$ cat src/rtl/core_defs.sv
// ----------------------------------------------------------------------------
// core_defs : shared core constants, instruction encodings and fetch FSM states
// Rev 1.0
// ----------------------------------------------------------------------------
`default_nettype none

package core_defs;

   localparam int XLEN = 32;

   localparam logic [XLEN-1:0] NOP_INSTR_DEFAULT = 32'h0000_0013;  // addi x0,x0,0
   localparam logic [XLEN-1:0] EBREAK_INSTR      = 32'h0010_0073;

   typedef enum logic [1:0] {
      FETCH_BOOT = 2'd0,
      FETCH_RUN  = 2'd1,
      FETCH_HALT = 2'd2
   } fetch_state_t;

endpackage

`default_nettype wire

$ cat src/rtl/if_id_reg.sv
// ----------------------------------------------------------------------------
// if_id_reg : IF/ID pipeline register with load, hold and squash controls
// Rev 1.0
// ----------------------------------------------------------------------------
`default_nettype none

module if_id_reg
   import core_defs::*;
#(
   parameter logic [XLEN-1:0] RESET_PC  = '0,
   parameter logic [XLEN-1:0] NOP_INSTR = NOP_INSTR_DEFAULT
) (
   input  logic            clk,
   input  logic            reset,
   input  logic            load,
   input  logic            squash,
   input  logic [XLEN-1:0] fetch_pc,
   input  logic [XLEN-1:0] fetch_instr,
   output logic [XLEN-1:0] ifid_pc,
   output logic [XLEN-1:0] ifid_pc_plus4,
   output logic [XLEN-1:0] ifid_instr,
   output logic            ifid_valid
);

   // A squash only turns the entry into a bubble; the PC fields keep their last value.
   always_ff @(posedge clk or posedge reset) begin
      if (reset) begin
         ifid_pc       <= RESET_PC;
         ifid_pc_plus4 <= RESET_PC + 32'd4;
         ifid_instr    <= NOP_INSTR;
         ifid_valid    <= 1'b0;
      end else if (squash) begin
         ifid_instr    <= NOP_INSTR;
         ifid_valid    <= 1'b0;
      end else if (load) begin
         ifid_pc       <= fetch_pc;
         ifid_pc_plus4 <= fetch_pc + 32'd4;
         ifid_instr    <= fetch_instr;
         ifid_valid    <= 1'b1;
      end
   end

endmodule

`default_nettype wire

$ cat src/rtl/fetch_unit.sv
// ----------------------------------------------------------------------------
// fetch_unit : RISC-V instruction fetch (PC, next-PC mux, BOOT/RUN/HALT FSM)
// Optional feature macro FETCH_PERF_CNT_EN adds the fetch_count port. Rev 1.0
// ----------------------------------------------------------------------------
`default_nettype none

module fetch_unit
   import core_defs::*;
#(
   parameter logic [XLEN-1:0] RESET_PC  = 32'h0000_0000,
   parameter logic [XLEN-1:0] NOP_INSTR = NOP_INSTR_DEFAULT
) (
   input  logic            clk,
   input  logic            reset,
   input  logic            stall,
   input  logic            redirect,
   input  logic [XLEN-1:0] redirect_pc,
   output logic [XLEN-1:0] pc,
   input  logic [XLEN-1:0] instruction,
   output logic [XLEN-1:0] if_id_pc,
   output logic [XLEN-1:0] if_id_pc_plus4,
   output logic [XLEN-1:0] if_id_instr,
   output logic            if_id_valid,
   output logic            halted
`ifdef FETCH_PERF_CNT_EN
   ,
   output logic [XLEN-1:0] fetch_count
`endif
);

   fetch_state_t    state;
   fetch_state_t    next_state;
   logic [XLEN-1:0] next_pc;
   logic            ifid_load;
   logic            ifid_squash;
   logic            ebreak_latched;
   logic            unused_redirect_lsbs;

   assign unused_redirect_lsbs = &{1'b0, redirect_pc[1:0]};
   assign ebreak_latched       = if_id_valid && (if_id_instr == EBREAK_INSTR);
   assign halted               = (state == FETCH_HALT);

   always_ff @(posedge clk or posedge reset) begin
      if (reset) begin
         state <= FETCH_BOOT;
         pc    <= RESET_PC;
      end else begin
         state <= next_state;
         pc    <= next_pc;
      end
   end

   // Priority: redirect > stall > halt > normal advance.
   always_comb begin
      next_state  = state;
      next_pc     = pc;
      ifid_load   = 1'b0;
      ifid_squash = 1'b0;
      if (redirect) begin
         next_pc     = {redirect_pc[XLEN-1:2], 2'b00};
         ifid_squash = 1'b1;
         next_state  = FETCH_RUN;
      end else begin
         case (state)
            FETCH_BOOT: next_state = FETCH_RUN;
            FETCH_RUN: begin
               if (!stall) begin
                  if (ebreak_latched) begin
                     ifid_squash = 1'b1;
                     next_state  = FETCH_HALT;
                  end else begin
                     next_pc   = pc + 32'd4;
                     ifid_load = 1'b1;
                  end
               end
            end
            FETCH_HALT: ifid_squash = !stall;
            default:    next_state  = FETCH_BOOT;
         endcase
      end
   end

   if_id_reg #(
      .RESET_PC  (RESET_PC),
      .NOP_INSTR (NOP_INSTR)
   ) u_if_id_reg (
      .clk           (clk),
      .reset         (reset),
      .load          (ifid_load),
      .squash        (ifid_squash),
      .fetch_pc      (pc),
      .fetch_instr   (instruction),
      .ifid_pc       (if_id_pc),
      .ifid_pc_plus4 (if_id_pc_plus4),
      .ifid_instr    (if_id_instr),
      .ifid_valid    (if_id_valid)
   );

`ifdef FETCH_PERF_CNT_EN
   always_ff @(posedge clk or posedge reset) begin
      if (reset) begin
         fetch_count <= '0;
      end else if (ifid_load) begin
         fetch_count <= fetch_count + 32'd1;
      end
   end
`endif

endmodule

`default_nettype wire
$ cat config.mk
export PLATFORM = asap7
export DESIGN_NAME = fetch_unit
export DESIGN_NICKNAME = d
export VERILOG_FILES = /design/src/rtl/core_defs.sv /design/src/rtl/if_id_reg.sv /design/src/rtl/fetch_unit.sv
export SDC_FILE = /design/constraint.sdc
export NUM_CORES = 1
export LEC_CHECK = 0
export BUFFER_PORTS_ARGS = -buffer_cell BUFx4_ASAP7_75t_R
export CORE_MARGIN = 1
export CORE_UTILIZATION = 50
export CORNER = BC
export CTS_BUF_LIST = BUFx8_ASAP7_75t_R
export CTS_CLUSTER_SIZE = 30
export DETAILED_ROUTE_END_ITERATION = 8
export PLACE_DENSITY = 0.77
export SETUP_SLACK_MARGIN = 10.0
export SLEW_MARGIN = 20
export SYNTH_ARGS = -nofsm -noshare
export SYNTH_HDL_FRONTEND = slang
export SYNTH_SLANG_ARGS = --single-unit
$ cat constraint.sdc
# times in ps, capacitances in fF
create_clock -name clk -period 980 [get_ports clk]
set_input_delay 147 -clock clk [delete_from_list [all_inputs] [get_ports clk]]
set_output_delay 147 -clock clk [all_outputs]
set_load 0.5 [all_outputs]
$ cat asap7_excerpts/config.mk
# From asap7/config.mk (excerpt)
# A value set with ?= is a default, which the design's own settings replace.
export DONT_USE_CELLS          = *x1p*_ASAP7* *xp*_ASAP7*
export DONT_USE_CELLS          += SDF* ICG*
export PLACE_DENSITY ?= 0.60
export MIN_ROUTING_LAYER       ?= M2
export MIN_CLK_ROUTING_LAYER   ?= M4
export MAX_ROUTING_LAYER       ?= M7
$ cat asap7_excerpts/tech.lef
# From asap7/lef/asap7_tech_1x_201209.lef (excerpt)
LAYER M1
  TYPE ROUTING ;
  DIRECTION VERTICAL ;
  PITCH 0.036 ;
  WIDTH 0.018 ;
END M1
LAYER M2
  TYPE ROUTING ;
  DIRECTION HORIZONTAL ;
  WIDTH 0.018 ;
  PITCH 0.045 0.036 ;
END M2
LAYER M3
  TYPE ROUTING ;
  DIRECTION VERTICAL ;
  PITCH 0.036 ;
  WIDTH 0.018 ;
END M3
LAYER M4
  TYPE ROUTING ;
  DIRECTION HORIZONTAL ;
  PITCH 0.048 ;
  WIDTH 0.024 ;
END M4
LAYER M5
  TYPE ROUTING ;
  DIRECTION VERTICAL ;
  PITCH 0.048 ;
  WIDTH 0.024 ;
END M5
LAYER M6
  TYPE ROUTING ;
  DIRECTION HORIZONTAL ;
  PITCH 0.064 ;
  WIDTH 0.032 ;
END M6
LAYER M7
  TYPE ROUTING ;
  DIRECTION VERTICAL ;
  PITCH 0.064 ;
  WIDTH 0.032 ;
  TYPE ROUTING ;
  DIRECTION VERTICAL ;
END M7
# From asap7/lef/asap7sc7p5t_28_R_1x_220121a.lef (excerpt)
SITE asap7sc7p5t
  CLASS CORE ;
  SIZE 0.054 BY 0.270 ;
END asap7sc7p5t
$ cat asap7_excerpts/setRC.tcl
# From asap7/setRC.tcl (excerpt)
# kohm/um and fF/um, for estimates until the routed wires are extracted.
set_layer_rc -layer M2 -resistance 4.62311E-02 -capacitance 1.84542E-01
set_layer_rc -layer M3 -resistance 3.63251E-02 -capacitance 1.53955E-01
set_layer_rc -layer M4 -resistance 2.03083E-02 -capacitance 1.89434E-01
set_layer_rc -layer M5 -resistance 1.93005E-02 -capacitance 1.71593E-01
set_layer_rc -layer M6 -resistance 1.18619E-02 -capacitance 1.76146E-01
set_layer_rc -layer M7 -resistance 1.25311E-02 -capacitance 1.47030E-01
set_wire_rc -signal -resistance 3.23151E-02 -capacitance 1.73323E-01
set_wire_rc -clock -resistance 5.13971E-02 -capacitance 1.44549E-01
$ cat asap7_excerpts/cells.lib
/* Excerpt of the cell library that the flow read, with its values unchanged. It holds, for a
   selection of cell families, the type with the most total area after synthesis (run 1). It also
   covers part of the worst setup path after layout (run 1). Delay tables are given for some arcs of
   that path. The other tables are samples, cut to their first index points. Units and nominal
   conditions, the same in each file, are given once. Other cells, attributes and tables are
   omitted. */
/* asap7/lib/NLDM/asap7sc7p5t_INVBUF_RVT_FF_nldm_220122.lib.gz */
library (asap7sc7p5t_INVBUF_RVT_FF_nldm_211120) {
  delay_model : table_lookup;
  capacitive_load_unit (1,ff);
  leakage_power_unit : "1pW";
  time_unit : "1ps";
  voltage_unit : "1V";
  input_threshold_pct_fall : 50;
  input_threshold_pct_rise : 50;
  nom_temperature : 0;
  nom_voltage : 0.77;
  output_threshold_pct_fall : 50;
  output_threshold_pct_rise : 50;
  slew_lower_threshold_pct_fall : 10;
  slew_lower_threshold_pct_rise : 10;
  slew_upper_threshold_pct_fall : 90;
  slew_upper_threshold_pct_rise : 90;
  operating_conditions (PVT_0P77V_0C) {
    process : 1;
    temperature : 0;
    voltage : 0.77;
  }
  lu_table_template (delay_template_7x7_x1) {
    variable_1 : input_net_transition;
    variable_2 : total_output_net_capacitance;
  }
  power_lut_template (power_template_7x7_x1) {
    variable_1 : input_transition_time;
    variable_2 : total_output_net_capacitance;
  }
  cell (BUFx4_ASAP7_75t_R) {
    area : 0.10206;
    pin (Y) {
      direction : output;
      function : "A";
      max_capacitance : 184.32;
      timing () {
        related_pin : "A";
        timing_sense : positive_unate;
        timing_type : combinational;
        cell_fall (delay_template_7x7_x1) {
          index_1 ("5, 10, 20, 40, 80, 160, 320");
          index_2 ("2.88, 5.76, 11.52, 23.04, 46.08, 92.16, 184.32");
          values ( \
            "18.9473, 21.5124, 25.7711, 33.1743, 46.9534, 73.9535, 127.789", \
            "20.4529, 23.065, 27.3391, 34.754, 48.5328, 75.5265, 129.343", \
            "23.9217, 26.5185, 30.7907, 38.1769, 51.9492, 78.9506, 132.736", \
            "30.1347, 32.7855, 37.0947, 44.4477, 58.1987, 85.1778, 138.958", \
            "38.9961, 41.8456, 46.309, 53.9355, 67.826, 94.7909, 148.461", \
            "51.3636, 54.4924, 59.4302, 67.4496, 81.4959, 108.576, 162.229", \
            "68.7158, 72.2414, 77.7109, 86.2596, 100.606, 127.462, 180.908" \
          );
        }
      }
    }
    pin (A) {
      direction : input;
      capacitance : 0.581966;
    }
  }
  cell (INVx1_ASAP7_75t_R) {
    area : 0.04374;
    leakage_power () {
      value : 32.6162;
    }
    pin (Y) {
      direction : output;
      function : "!A";
      max_capacitance : 46.08;
      timing () {
        related_pin : "A";
        timing_sense : negative_unate;
        timing_type : combinational;
        cell_rise (delay_template_7x7_x1) {
          index_1 ("5, 10, 20, 40, 80, 160, 320");
          index_2 ("0.72, 1.44, 2.88, 5.76, 11.52, 23.04, 46.08");
          values ( \
            "5.14806, 7.10554, 10.9386, 18.4988, 33.611, 63.8098, 124.057", \
            "6.61307, 8.77241, 12.5882, 20.1878, 35.2695, 65.3812, 125.717", \
            "8.68634, 11.5546, 16.0743, 23.6779, 38.7117, 68.7532, 129.057", \
            "11.5826, 15.3862, 21.4407, 30.6086, 45.8807, 76.0423, 136.01", \
            "15.5679, 20.7902, 28.861, 41.2033, 59.6935, 89.9615, 149.886", \
            "21.3729, 28.3053, 39.0587, 55.8996, 80.5968, 117.616, 178.899", \
            "30.1036, 39.2435, 53.6985, 75.924, 109.691, 159.007, 233.942" \
          );
        }
      }
      internal_power () {
        related_pin : "A";
        rise_power (power_template_7x7_x1) {
          index_1 ("5, 10");
          index_2 ("0.72, 1.44, 2.88");
          values ( \
            "0.156114, 0.160783, 0.164614", \
            "0.150311, 0.153121, 0.155965" \
          );
        }
      }
    }
    pin (A) {
      direction : input;
      capacitance : 0.683716;
    }
  }
}
/* asap7/lib/NLDM/asap7sc7p5t_OA_RVT_FF_nldm_211120.lib.gz */
library (asap7sc7p5t_OA_RVT_FF_nldm_211120) {
  cell (OA21x2_ASAP7_75t_R) {
    area : 0.10206;
    leakage_power () {
      value : 118.393;
    }
    pin (Y) {
      direction : output;
      function : "(A1 * B) + (A2 * B)";
      max_capacitance : 92.16;
    }
    pin (A1) {
      direction : input;
      capacitance : 0.618357;
    }
    pin (A2) {
      direction : input;
      capacitance : 0.64849;
    }
    pin (B) {
      direction : input;
      capacitance : 0.636321;
    }
  }
}
/* asap7/lib/NLDM/asap7sc7p5t_SIMPLE_RVT_FF_nldm_211120.lib.gz */
library (asap7sc7p5t_SIMPLE_RVT_FF_nldm_250407) {
  cell (NAND2x1_ASAP7_75t_R) {
    area : 0.08748;
    cell_leakage_power : 73.0228;
    leakage_power () {
      value : 73.0228;
    }
    pin (Y) {
      direction : output;
      function : "(!A) + (!B)";
      max_capacitance : 46.08;
    }
    pin (A) {
      direction : input;
      capacitance : 1.07898;
    }
    pin (B) {
      direction : input;
      capacitance : 1.08055;
    }
  }
}
/* asap7/lib/NLDM/asap7sc7p5t_SEQ_RVT_FF_nldm_220123.lib */
library (asap7sc7p5t_SEQ_RVT_FF_nldm_220123) {
  power_lut_template (passive_power_template_7x1) {
    variable_1 : input_transition_time;
  }
  cell (DFFASRHQNx1_ASAP7_75t_R) {
    area : 0.37908;
    leakage_power () {
      value : 190.671;
    }
    pin (QN) {
      direction : output;
      function : "IQN";
      max_capacitance : 46.08;
    }
    pin (CLK) {
      direction : input;
      capacitance : 0.503152;
      internal_power () {
        when : "(!D * !RESETN * !SETN * !QN)";
        rise_power (passive_power_template_7x1) {
          index_1 ("5, 10");
          values ( \
            "0.3345, 0.32966" \
          );
        }
      }
    }
    pin (D) {
      direction : input;
      capacitance : 0.623429;
    }
    pin (RESETN) {
      direction : input;
      capacitance : 0.802909;
    }
    pin (SETN) {
      direction : input;
      capacitance : 1.16446;
    }
    ff (IQN,IQNN) {
      clear : "!SETN";
      clocked_on : "CLK";
      next_state : "!D";
      preset : "!RESETN";
    }
  }
}
**Cells and area after synthesis (run 1), for the excerpt's cell types**

Instances and area:

| library cell | count | total area (um2) |
|---|---|---|
| DFFASRHQNx1 | 125 | 47.385 |
| INVx1 | 129 | 5.642 |
| NAND2x1 | 53 | 4.636 |
| OA21x2 | 39 | 3.980 |
| types not in the excerpt (28) | 316 | 33.067 |
| total | 662 | 94.712 |

**Worst setup path after layout (run 1), arc by arc**

With extracted wires. A load is pins plus wire; the timer also models wire resistance, so a delay can differ from the table's value at that load.

- Kind: input to register
- Arrival at the input port: 147.0 ps

Arc by arc:

| library cell | arc | edge in and out | wire delay to the input (ps) | input slew (ps) | load capacitance (fF) | cell delay (ps) | arrival at the output (ps) |
|---|---|---|---|---|---|---|---|
| BUFx4 | A->Y | fall->fall | 0.0 | 0.1 | 39.91 | 34.8 | 181.9 |
| INVx1 | A->Y | fall->rise | 9.7 | 68.6 | 21.12 | 79.8 | 271.3 |
| BUFx3 | A->Y | rise->rise | 0.9 | 138.3 | 31.64 | 50.0 | 322.2 |
| OA21x2 | B->Y | rise->rise | 6.0 | 76.9 | 23.05 | 51.6 | 379.8 |
| AO32x1 | B1->Y | rise->rise | 9.4 | 83.6 | 0.79 | 31.1 | 420.4 |

- Arrival: 420.4 ps
- Data required time: 1,010.3 ps
- Path slack: 589.9 ps

==> results of run 1 <==
-- layout make-up --
type	count	area share
clock buffers	19	0.02707
clock inverters	11	0.005461
inverters	129	0.04618
multi-input cells	347	0.3019
flip-flops and latches	125	0.3858
well taps	100	0.02374
tie cells	131	0.04665
repair buffers	195	0.1632
-- sequential cells by signal, summed over array words and instances (netlist names) --
register and cells:
u_if_id_reg.ifid_pc 30, pc 30, state 2, u_if_id_reg.ifid_pc_plus4 30
u_if_id_reg.ifid_instr 32, u_if_id_reg.ifid_valid 1
-- cells in the final DEF (no fill, tap or decap) --
cell type and count:
INVx3 3, AO221x1 10, AND3x1 18, BUFx10 2, INVx1 132, OR3x1 22, OR5x1 4, BUFx3 4
TIELOx1 6, AOI211x1 4, AO211x2 1, AND4x1 4, DFFASRHQNx1 125, INVx4 2, BUFx8 19, NAND2x1 53
OR2x2 10, BUFx4 189, OA211x2 4, AO21x1 36, NOR2x1 18, AND5x1 3, OA21x2 39, INVx2 3
OA222x2 2, OR3x2 1, AO31x2 12, XNOR2x2 14, AOI21x1 1, AO32x1 29, TIEHIx1 125, AO22x1 2
NAND3x1 1, AND2x2 31, OAI21x1 17, AOI22x1 1, OR4x1 10
-- where the power goes --
part / total (mW) / switching [mW] / leakage (nW) / internal, mW
combinational: 0.130 / 0.0519 / 41.9 / 0.0778
clock: 0.164 / 0.0734 / 3.28 / 0.0910
sequential: 0.198 / 0.0184 / 14.4 / 0.180
-- through the flow --
stage	instances	util	setup WS [ps]
2_1_floorplan	791	-	504.1
3_3_place_gp	1025	0.6395	550.6
3_5_place_dp	1025	0.6395	550.7
4_1_cts	1055	0.6611	596.6
5_1_grt	1057	0.6633	585.9
6_report	1057	0.6633	589.9
-- layer usage --
metal	track usage	vias to the layer above	wire length, um
M7	0	-	0
M6	0	0	0
M5	0.03734	0	100
M4	0.05956	111	312
M3	0.1903	513	951
M2	0.2338	3810	758
M1	-	2599	-
-- final timing paths --
kind,startpoint,endpoint,slack [ps],cells after the start
min reg2reg,u_if_id_reg.ifid_pc_plus4[8],u_if_id_reg.ifid_pc_plus4[8],48,2
min,u_if_id_reg.ifid_pc_plus4[8],u_if_id_reg.ifid_pc_plus4[8],48,2
min in group asynchronous,reset,u_if_id_reg.ifid_instr[28],133,2
max reg2reg,u_if_id_reg.ifid_instr[25],pc[17],646,7
max,redirect,u_if_id_reg.ifid_instr[30],590,5
max in group asynchronous,reset,u_if_id_reg.ifid_pc_plus4[2],714,3
-- logic make-up after synthesis --
| family | Yosys count | synth area share |
|---|---|---|
| AO/OA/AOI/OAI | 158 | 0.2009 |
| other | 2 | 0.0009236 |
| AND/OR/NAND/NOR | 175 | 0.1669 |
| flip-flops | 125 | 0.5003 |
| buffers and inverters | 188 | 0.1073 |
| XOR/XNOR | 14 | 0.02371 |
-- worst min-delay path, cell delays in order (launching register included) --
cell and delay, ps:
DFFASRHQNx1 38, INVx1 7, AO21x1 15
==> out/qor.yml, run 1 <==
status:
  status: "finished, final reports clean"
grt:
  grt_use_total: 0.1049
  gr-total-overflow: 0
  grt_start_max_net_pins: 76
  grt_pass1_vias: 6511
  grt_pass1_wl_mm: 3.321
die:
  die_h_um: 15.76
  core_area_um2: 185.2
  initial_core_util: 0.5115
  row_count: 50
  pin_count: 198
  die_area_um2: 248.5
  die_width_um: 15.76
setup_path:
  critical_path_buf_inv_count: 3
  crit_fanout: 44
  end_kind: "flop"
  path_delay_family: "buffers and inverters"
  start_kind: "input pin"
  slowest_delay_ps: 80
  crit_slowest_cell: "INVx1"
  critPathKind: "in -> reg"
  cp.arrival_ps: 420
  cp_data_required_time_ps: 1010
  cp_cell_sequence: "BUFx4 > INVx1 > BUFx3 > OA21x2 > AO32x1"
finish:
  drive_above_1_share: 0.3511
  seq_area_um2: 47.39
  nets: 1014
  fin_area_um2: 122.8
  multi_input_area_um2: 37.08
  diodes: 0
  fill_cells: 980
  syn2layout_area_growth_pct: 29.68
synth:
  netlist_top_cells_count: "129 x INVx1, 125 x DFFASRHQNx1, 53 x NAND2x1, 44 x BUFx2, 39 x OA21x2"
  yosysTopAreaCell: "DFFASRHQNx1"
  synth_area_leaders: "DFFASRHQNx1 50%, INVx1 6.0%, NAND2x1 4.9%"
  yosysMostFrequentCell: "INVx1"
  async_flop_share: 1.000
  yosys_warnings: 1
  ys_seq_area_frac: 0.5003
  netlist_instances: 662
  synthesis.area_um2: 94.71
  synth.distinct_cells: 32
  synth_top_area_share: 0.5003
  avgSynthCellArea_um2: 0.1431
  synth_seq_cells: 125
  synth-main-ff-cell: "DFFASRHQNx1"
clocking:
  cts_setup_buffers: 0
  clock_sinks: 125
  ctsHoldBuffers: 0
  cts_made_buffers: 17
  clkTransAtPathRegs_ps: 11
  cts_buffer_depth: 2
  clkLatencyLatePin_ps: 48
  post_cts_resized: 0
  h-tree-depth: 4
  tritoncts: "built"
  cts-root-buf: "BUFx8"
timing:
  rsz0062_at_grt: "no"
  period_minus_slack_ps: 390.1
  tns_ps: 0
  fin_crit_sh: 0.3981
  relSlewSlack: 0.3639
  hold_ws_ps: 47.97
  fin_worst_skew_ps: 3.812
  maxSlewViolCount: 0
  tightest_slew_ps: 203.6
  finalHoldViolCount: 0
  setup_viol: 0
  fmax_ghz: 2.563
placement:
  globalplace.congestion: 0.5618
  place_area_um2: 118.4
  port_buffers: 189
  hpwl_mm: 1.507
route:
  drt_iter0_drc: 221
  ant_nets: 0
  firstDrtPassIters: 4
  drcViolationCount: 0
  vias_per_cell: 6.654
  vias: 7033
  wire_per_inst_um: 2.009
  wirelength_mm: 2.123
run:
  maxCapViolCount: 0
power:
  p_leak_nw: 59.56
  fin_total_pwr_mw: 0.4923
  p_per_area_mw_per_mm2: 4008
  ir_drop_v: 0.001200
worst_hold_path:
  hold_path.class: "reg -> reg"
No activity file was read; power rests on OpenSTA's default activity.
==> run 2, diff against run 1 <==
--- a/config.mk
+++ b/config.mk
@@ -5,6 +5,7 @@
 export SDC_FILE = /design/constraint.sdc
 export NUM_CORES = 1
 export LEC_CHECK = 0
+export ABC_AREA = 1
 export BUFFER_PORTS_ARGS = -buffer_cell BUFx4_ASAP7_75t_R
 export CORE_MARGIN = 1
 export CORE_UTILIZATION = 50
@@ -12,7 +13,7 @@
 export CTS_BUF_LIST = BUFx8_ASAP7_75t_R
 export CTS_CLUSTER_SIZE = 30
 export DETAILED_ROUTE_END_ITERATION = 8
-export PLACE_DENSITY = 0.77
+export PLACE_DENSITY = 0.79
 export SETUP_SLACK_MARGIN = 10.0
 export SLEW_MARGIN = 20
 export SYNTH_ARGS = -nofsm -noshare
==> constraint.sdc (replaced) <==
# times in ps, capacitances in fF
create_clock -name clk -period 310 [get_ports clk]
set_input_delay 46.5 -clock clk [delete_from_list [all_inputs] [get_ports clk]]
set_output_delay 46.5 -clock clk [all_outputs]
set_load 0.5 [all_outputs]
==> run 2 against run 1 <==
  * Critical path depth is 5 higher
  * Flip-flop and latch count stayed put
  * Cell count is 14% higher
  * First-iteration DRC count is 59% lower
  * Final area is 13% higher
  * Register-to-register slack worse by 620 ps
  * Synthesized cell count is 16% higher
  * Largest cell class is now multi-input combinational cells
  * Synthesized area is 13% higher
  * Non-clock buffer count is 11 higher
  * Via count is 3.1% higher
  * Clock skew is 0.84 ps higher
==> out/qor.yml, run 2 <==
route:
  wl_m2_um: 764
  wirelength_mm: 2.121
  drt_iter0_drc: 91
  wl_m4_um: 236
  wire_per_inst_um: 1.765
  route.m3.wl_mm: 1.032
  firstDrtPassIters: 4
  vias_per_cell: 6.035
  ant_nets: 0
  vias: 7254
  drcViolationCount: 0
synth:
  synth_seq_cells: 125
  yosysTopAreaCell: "DFFASRHQNx1"
  netlist_instances: 765
  synth_comb_area_leader: "simple AND/OR/NAND/NOR gates"
  avgSynthCellArea_um2: 0.1403
  synth.distinct_cells: 24
  synthesis.area_um2: 107.3
  yosys.area_share.xor_xnor: 0.02690
  yosys_warnings: 1
  synth_fa_ha_area_frac: 0
  async_flop_share: 1.000
  synth-simple-area-share: 0.2764
  synth_area_leaders: "DFFASRHQNx1 44%, NAND2x1 11%, OAI21x1 11%"
  synth-main-ff-cell: "DFFASRHQNx1"
  yosysMostFrequentCell: "INVx1"
  synth-compound-area-share: 0.1584
  synth_top_area_share: 0.4416
  netlist_top_cells_count: "150 x INVx1, 140 x NAND2x1, 125 x DFFASRHQNx1, 100 x OAI21x1, 40 x NAND2x2"
  ys_seq_area_frac: 0.4416
grt:
  grt_start_max_net_pins: 52
  grt_use_total: 0.09483
  gr-total-overflow: 0
  grt_pass1_vias: 6852
  grt_pass1_wl_mm: 3.376
power:
  p_comb_frac: 0.289
  fin_total_pwr_mw: 1.640
  p_clk_frac: 0.333
  p_per_area_mw_per_mm2: 11840
  ir_drop_v: 0.003518
  p_leak_nw: 69.74
  switching_share: 0.3224
  p_switching_mw: 0.5286
  p_seq_frac: 0.379
  power.internal_mw: 1.111
die:
  pin_count: 198
  die_width_um: 16.65
  die_h_um: 16.65
  core_area_um2: 208.6
  die_area_um2: 277.2
  initial_core_util: 0.5143
  row_count: 53
placement:
  hpwl_mm: 1.681
  dpl_worst_slack_ps: 35.55
  port_buffers: 189
  globalplace.congestion: 0.5729
  place_area_um2: 134.3
clocking:
  tritoncts: "built"
  cts_buffer_depth: 2
  cts-root-buf: "BUFx8"
  clkLatencyLatePin_ps: 48
  cts_made_buffers: 17
  clkTransAtPathRegs_ps: 12
  h-tree-depth: 4
  post_cts_resized: 0
  clock_sinks: 125
  ctsHoldBuffers: 0
  cts_setup_buffers: 0
timing:
  fin_crit_sh: 0.9073
  relSlewSlack: 0.5620
  rsz0062_at_grt: "no"
  period_minus_slack_ps: 281.3
  setup_viol: 0
  maxSlewViolCount: 0
  tns_ps: 0
  finalHoldViolCount: 0
  tightest_slew_ps: 140.2
  fmax_ghz: 3.555
  setup_ws_ps: 28.73
  fin_worst_skew_ps: 4.657
setup_path:
  cp_cell_sequence: "NAND2x1 > NOR2x1 > NAND2x1 > NOR2x1 > NAND2x1 > OAI21x1 > NOR2x2 > BUFx24 > NAND2x1 > NAND2x1"
  path_common_cell: "NAND2x1"
  crit_slowest_cell: "DFFASRHQNx1"
  start_kind: "flop"
  cp_data_required_time_ps: 342
  critPathKind: "reg -> reg"
  end_kind: "flop"
  crit_fanout: 30
  slowest_delay_ps: 50
  cp.arrival_ps: 313
worst_hold_path:
  hold_path.class: "in -> reg"
status:
  status: "finished, final reports clean"
finish:
  nets: 1153
  final_cell_mix: "189 x BUFx4, 151 x INVx1, 140 x NAND2x1, 125 x DFFASRHQNx1, 125 x TIEHIx1"
  drive_above_1_share: 0.3075
  fill_cells: 1121
  largest_reg_flops: 32
  syn2layout_area_growth_pct: 29.08
  diodes: 0
  final_common_cell: "BUFx4"
  top_register: "u_if_id_reg.ifid_instr"
  fin_area_um2: 138.5
run:
  maxCapViolCount: 0
[run 2: changes by cell type after synthesis, sizes merged, moves of 18 or more]
cell	change
INV	+24
OA21	-33
AOI21	+38
NOR2	+20
AO21	-34
OAI21	+83
XOR2	+18
OR3	-23
AO32	-29
NOR3	+18
NAND2	+127
BUF	-25
[run 2: metrics by stage]
stage	cells	utilization	hold slack (ps)
2_1_floorplan	894	-	36.84
3_3_place_gp	1172	0.6436	37.70
4_1_cts	1202	0.6639	13.80
3_5_place_dp	1172	0.6436	38.03
6_report	1202	0.6639	15.83
5_1_grt	1202	0.6639	14.05
[run 2: path summary, 6_finish.rpt]
kind,startpoint,end,slack (ps),cells past startpoint
hold reg to reg,u_if_id_reg.ifid_pc[14],u_if_id_reg.ifid_pc[14],38,1
setup reg to reg,u_if_id_reg.ifid_instr[24],pc[17],29,10
min in group asynchronous,reset,u_if_id_reg.ifid_instr[25],27,2
setup / recovery,u_if_id_reg.ifid_instr[24],pc[17],29,10
hold / removal,instruction[12],u_if_id_reg.ifid_instr[12],16,3
max in group asynchronous,reset,u_if_id_reg.ifid_pc_plus4[6],203,3
[run 2: power groups by stage]
stage	Sequential [mW]	Clock, mW	Combinational, mW
after detailed placement	0.631	0	0.476
after floorplan	0.624	0	0.287
after CTS	0.622	0.550	0.478
after global routing	0.626	0.570	0.498
after global placement	0.630	0	0.473
final	0.621	0.545	0.473
[run 2: cell type report]
| type | instances | area [um2] | area share |
|---|---|---|---|
| multi-input cells | 451 | 49.54 | 0.3577 |
| flip-flops and latches | 125 | 47.39 | 0.3421 |
| repair buffers | 206 | 21.77 | 0.1572 |
| inverters | 153 | 6.765 | 0.04884 |
| tie cells | 131 | 5.730 | 0.04137 |
| clock buffers | 21 | 3.674 | 0.02653 |
| well taps | 106 | 3.091 | 0.02232 |
| clock inverters | 9 | 0.5540 | 0.004000 |
[run 2: logic make-up after synthesis]
| family | Yosys count |
|---|---|
| AND/OR/NAND/NOR | 286 |
| other | 2 |
| XOR/XNOR | 18 |
| buffers and inverters | 187 |
| flip-flops | 125 |
| AO/OA/AOI/OAI | 147 |
[run 2: routing by layer]
metal  vias to the layer above  track usage
M7                           -            0
M6                           0            0
M5                           2      0.02887
M4                         114      0.04919
M3                         393       0.1835
M2                        3938       0.2065
M1                        2807            -
[run 2: critical path, delay by kind of cell (launching register included)]
family / cells / cell delay [ps]
AOI/OAI and AO/OA: 1 / 22
buffers and inverters: 1 / 34
DFF: 1 / 50
and+or+nand+nor: 8 / 143
==> run 3, diff against run 2 <==
--- a/config.mk
+++ b/config.mk
@@ -5,7 +5,7 @@
 export SDC_FILE = /design/constraint.sdc
 export NUM_CORES = 1
 export LEC_CHECK = 0
-export ABC_AREA = 1
+export ABC_AREA = 0
 export BUFFER_PORTS_ARGS = -buffer_cell BUFx4_ASAP7_75t_R
 export CORE_MARGIN = 1
 export CORE_UTILIZATION = 50
@@ -13,7 +13,7 @@
 export CTS_BUF_LIST = BUFx8_ASAP7_75t_R
 export CTS_CLUSTER_SIZE = 30
 export DETAILED_ROUTE_END_ITERATION = 8
-export PLACE_DENSITY = 0.79
+export PLACE_DENSITY = 0.8
 export SETUP_SLACK_MARGIN = 10.0
 export SLEW_MARGIN = 20
 export SYNTH_ARGS = -nofsm -noshare
==> run 3 against run 2 <==
  * Hold slack improved by 3.8 ps
  * Utilization rose by 0.78 points
  * Critical path depth fell by 3
  * Total power fell by 6.3%
  * Flip-flop and latch count did not move
  * Register-to-register slack got worse by 14 ps
  * Sequential power fell by 1%
  * Critical endpoint unchanged
  * Largest cell class is now sequential cells
==> out/qor.yml, run 3 (synthesized netlist as in run 1, its figures left out) <==
status:
  status: "finished, final reports clean"
setup_path:
  crit_slowest_cell: "DFFASRHQNx1"
  path_delay_family: "simple AND/OR/NAND/NOR gates"
  slowest_delay_ps: 44
  r2r_slack_ps: 14
  cp_data_required_time_ps: 350
  cp.arrival_ps: 336
  end_kind: "flop"
  path_common_cell: "AND4x1"
  critPathKind: "reg -> reg"
  start_kind: "flop"
  crit_fanout: 63
  critical_path_buf_inv_count: 1
  cp_cell_sequence: "AND4x1 > AND5x1 > AND4x1 > AOI211x1 > BUFx24 > AND2x2 > AO221x1"
timing:
  fin_crit_sh: 0.9538
  rsz0062_at_grt: "no"
  setup_ws_ps: 14.33
  hold_ws_ps: 19.59
  relSlewSlack: 0.4781
  fmax_ghz: 3.382
  period_minus_slack_ps: 295.7
  maxSlewViolCount: 0
  tns_ps: 0
  setup_viol: 0
  tightest_slew_ps: 167.0
  finalHoldViolCount: 0
  fin_worst_skew_ps: 3.602
finish:
  final_common_cell: "BUFx4"
  largest_reg_flops: 32
  fill_cells: 1027
  final_cell_mix: "189 x BUFx4, 132 x INVx1, 125 x DFFASRHQNx1, 125 x TIEHIx1, 53 x NAND2x1"
  top_register: "u_if_id_reg.ifid_instr"
  nets: 1030
  drive_above_1_share: 0.3618
  final_core_util: 0.6717
  multi_input_area_um2: 37.08
  diodes: 0
  fin_area_um2: 124.4
  final_cells: 1073
  syn2layout_area_growth_pct: 31.31
  seq_area_um2: 47.39
grt:
  grt_busiest_layer: "M2"
  grt_start_max_net_pins: 64
  grt_use_m4: 0.06051
  grt_use_total: 0.1061
  grt_pass1_wl_mm: 3.332
  grt_pass1_vias: 6679
  use_m3: 0.2035
  gr-total-overflow: 0
  m2_usage: 0.2276
placement:
  globalplace.congestion: 0.5653
  dpl_worst_slack_ps: 51.91
  place_area_um2: 120.6
  port_buffers: 189
  hpwl_mm: 1.577
  place_inst: 1043
power:
  p_leak_nw: 61.02
  p_per_area_mw_per_mm2: 12360
  fin_total_pwr_mw: 1.537
  ir_drop_v: 0.004011
route:
  drcViolationCount: 0
  wire_per_inst_um: 2.001
  drt_iter0_drc: 126
  wl_m4_um: 312
  ant_nets: 0
  firstDrtPassIters: 4
  vias_per_cell: 6.644
  wl_m2_um: 740
  vias: 7129
  wirelength_mm: 2.147
  route.m3.wl_mm: 1.003
clocking:
  ctsHoldBuffers: 0
  clkTransAtPathRegs_ps: 12
  cts_made_buffers: 17
  cts_setup_buffers: 0
  cts_buffer_depth: 2
  post_cts_resized: 0
  tritoncts: "built"
  h-tree-depth: 4
  cts-root-buf: "BUFx8"
  clkLatencyLatePin_ps: 47
  clock_sinks: 125
die:
  pin_count: 198
  row_count: 50
  die_area_um2: 248.5
  die_width_um: 15.76
  initial_core_util: 0.5115
  core_area_um2: 185.2
  die_h_um: 15.76
worst_hold_path:
  hold_path.class: "in -> reg"
run:
  maxCapViolCount: 0
run 3: cell count changes in the layout (fill, tap and decap cells not counted), moves of 29 or more:
cell	previous run	this run
OAI21x1	100	17
NAND2x1	140	53
AOI21x1	39	1
NAND2x2	40	0
AO32x1	0	29
AO21x1	2	36
OA21x2	6	39
run 3: worst reg2reg max path: cells and delay by family, from the launching register on:
family,cells,stage delay (ps)
buf+inv,1,32
compound gates,2,52
flops,1,44
simple gates,4,161
run 3: per-layer routing:
layer,vias to the layer above,part of all wire
M7,-,0
M2,3894,0.34
M4,117,0.15
M1,2631,-
M6,0,0
M5,0,0.042
M3,487,0.47
run 3: area by class of cell:
cell class	count	share of cell area
clock buffers	17	0.02392
clock inverters	13	0.006096
inverters	129	0.04560
multi-input cells	347	0.2981
flip-flops and latches	125	0.3810
well taps	100	0.02345
tie cells	131	0.04607
repair buffers	211	0.1757
run 3: report_power, final:
part           total (mW)  leakage, nW  switching (mW)  internal (mW)
logic               0.431         43.6           0.177          0.253
clock network       0.491         3.01           0.231          0.260
registers           0.615         14.4          0.0470          0.568
total                1.54         61.0           0.455           1.08
run 3: worst paths after layout:
check | start | end | cells past startpoint
min reg2reg | u_if_id_reg.ifid_pc_plus4[15] | u_if_id_reg.ifid_pc_plus4[15] | 2
max reg2reg | u_if_id_reg.ifid_instr[14] | pc[17] | 7
max | u_if_id_reg.ifid_instr[14] | pc[17] | 7
min | instruction[14] | u_if_id_reg.ifid_instr[14] | 2
min in group asynchronous | reset | u_if_id_reg.ifid_pc[24] | 2
max in group asynchronous | reset | pc[16] | 3
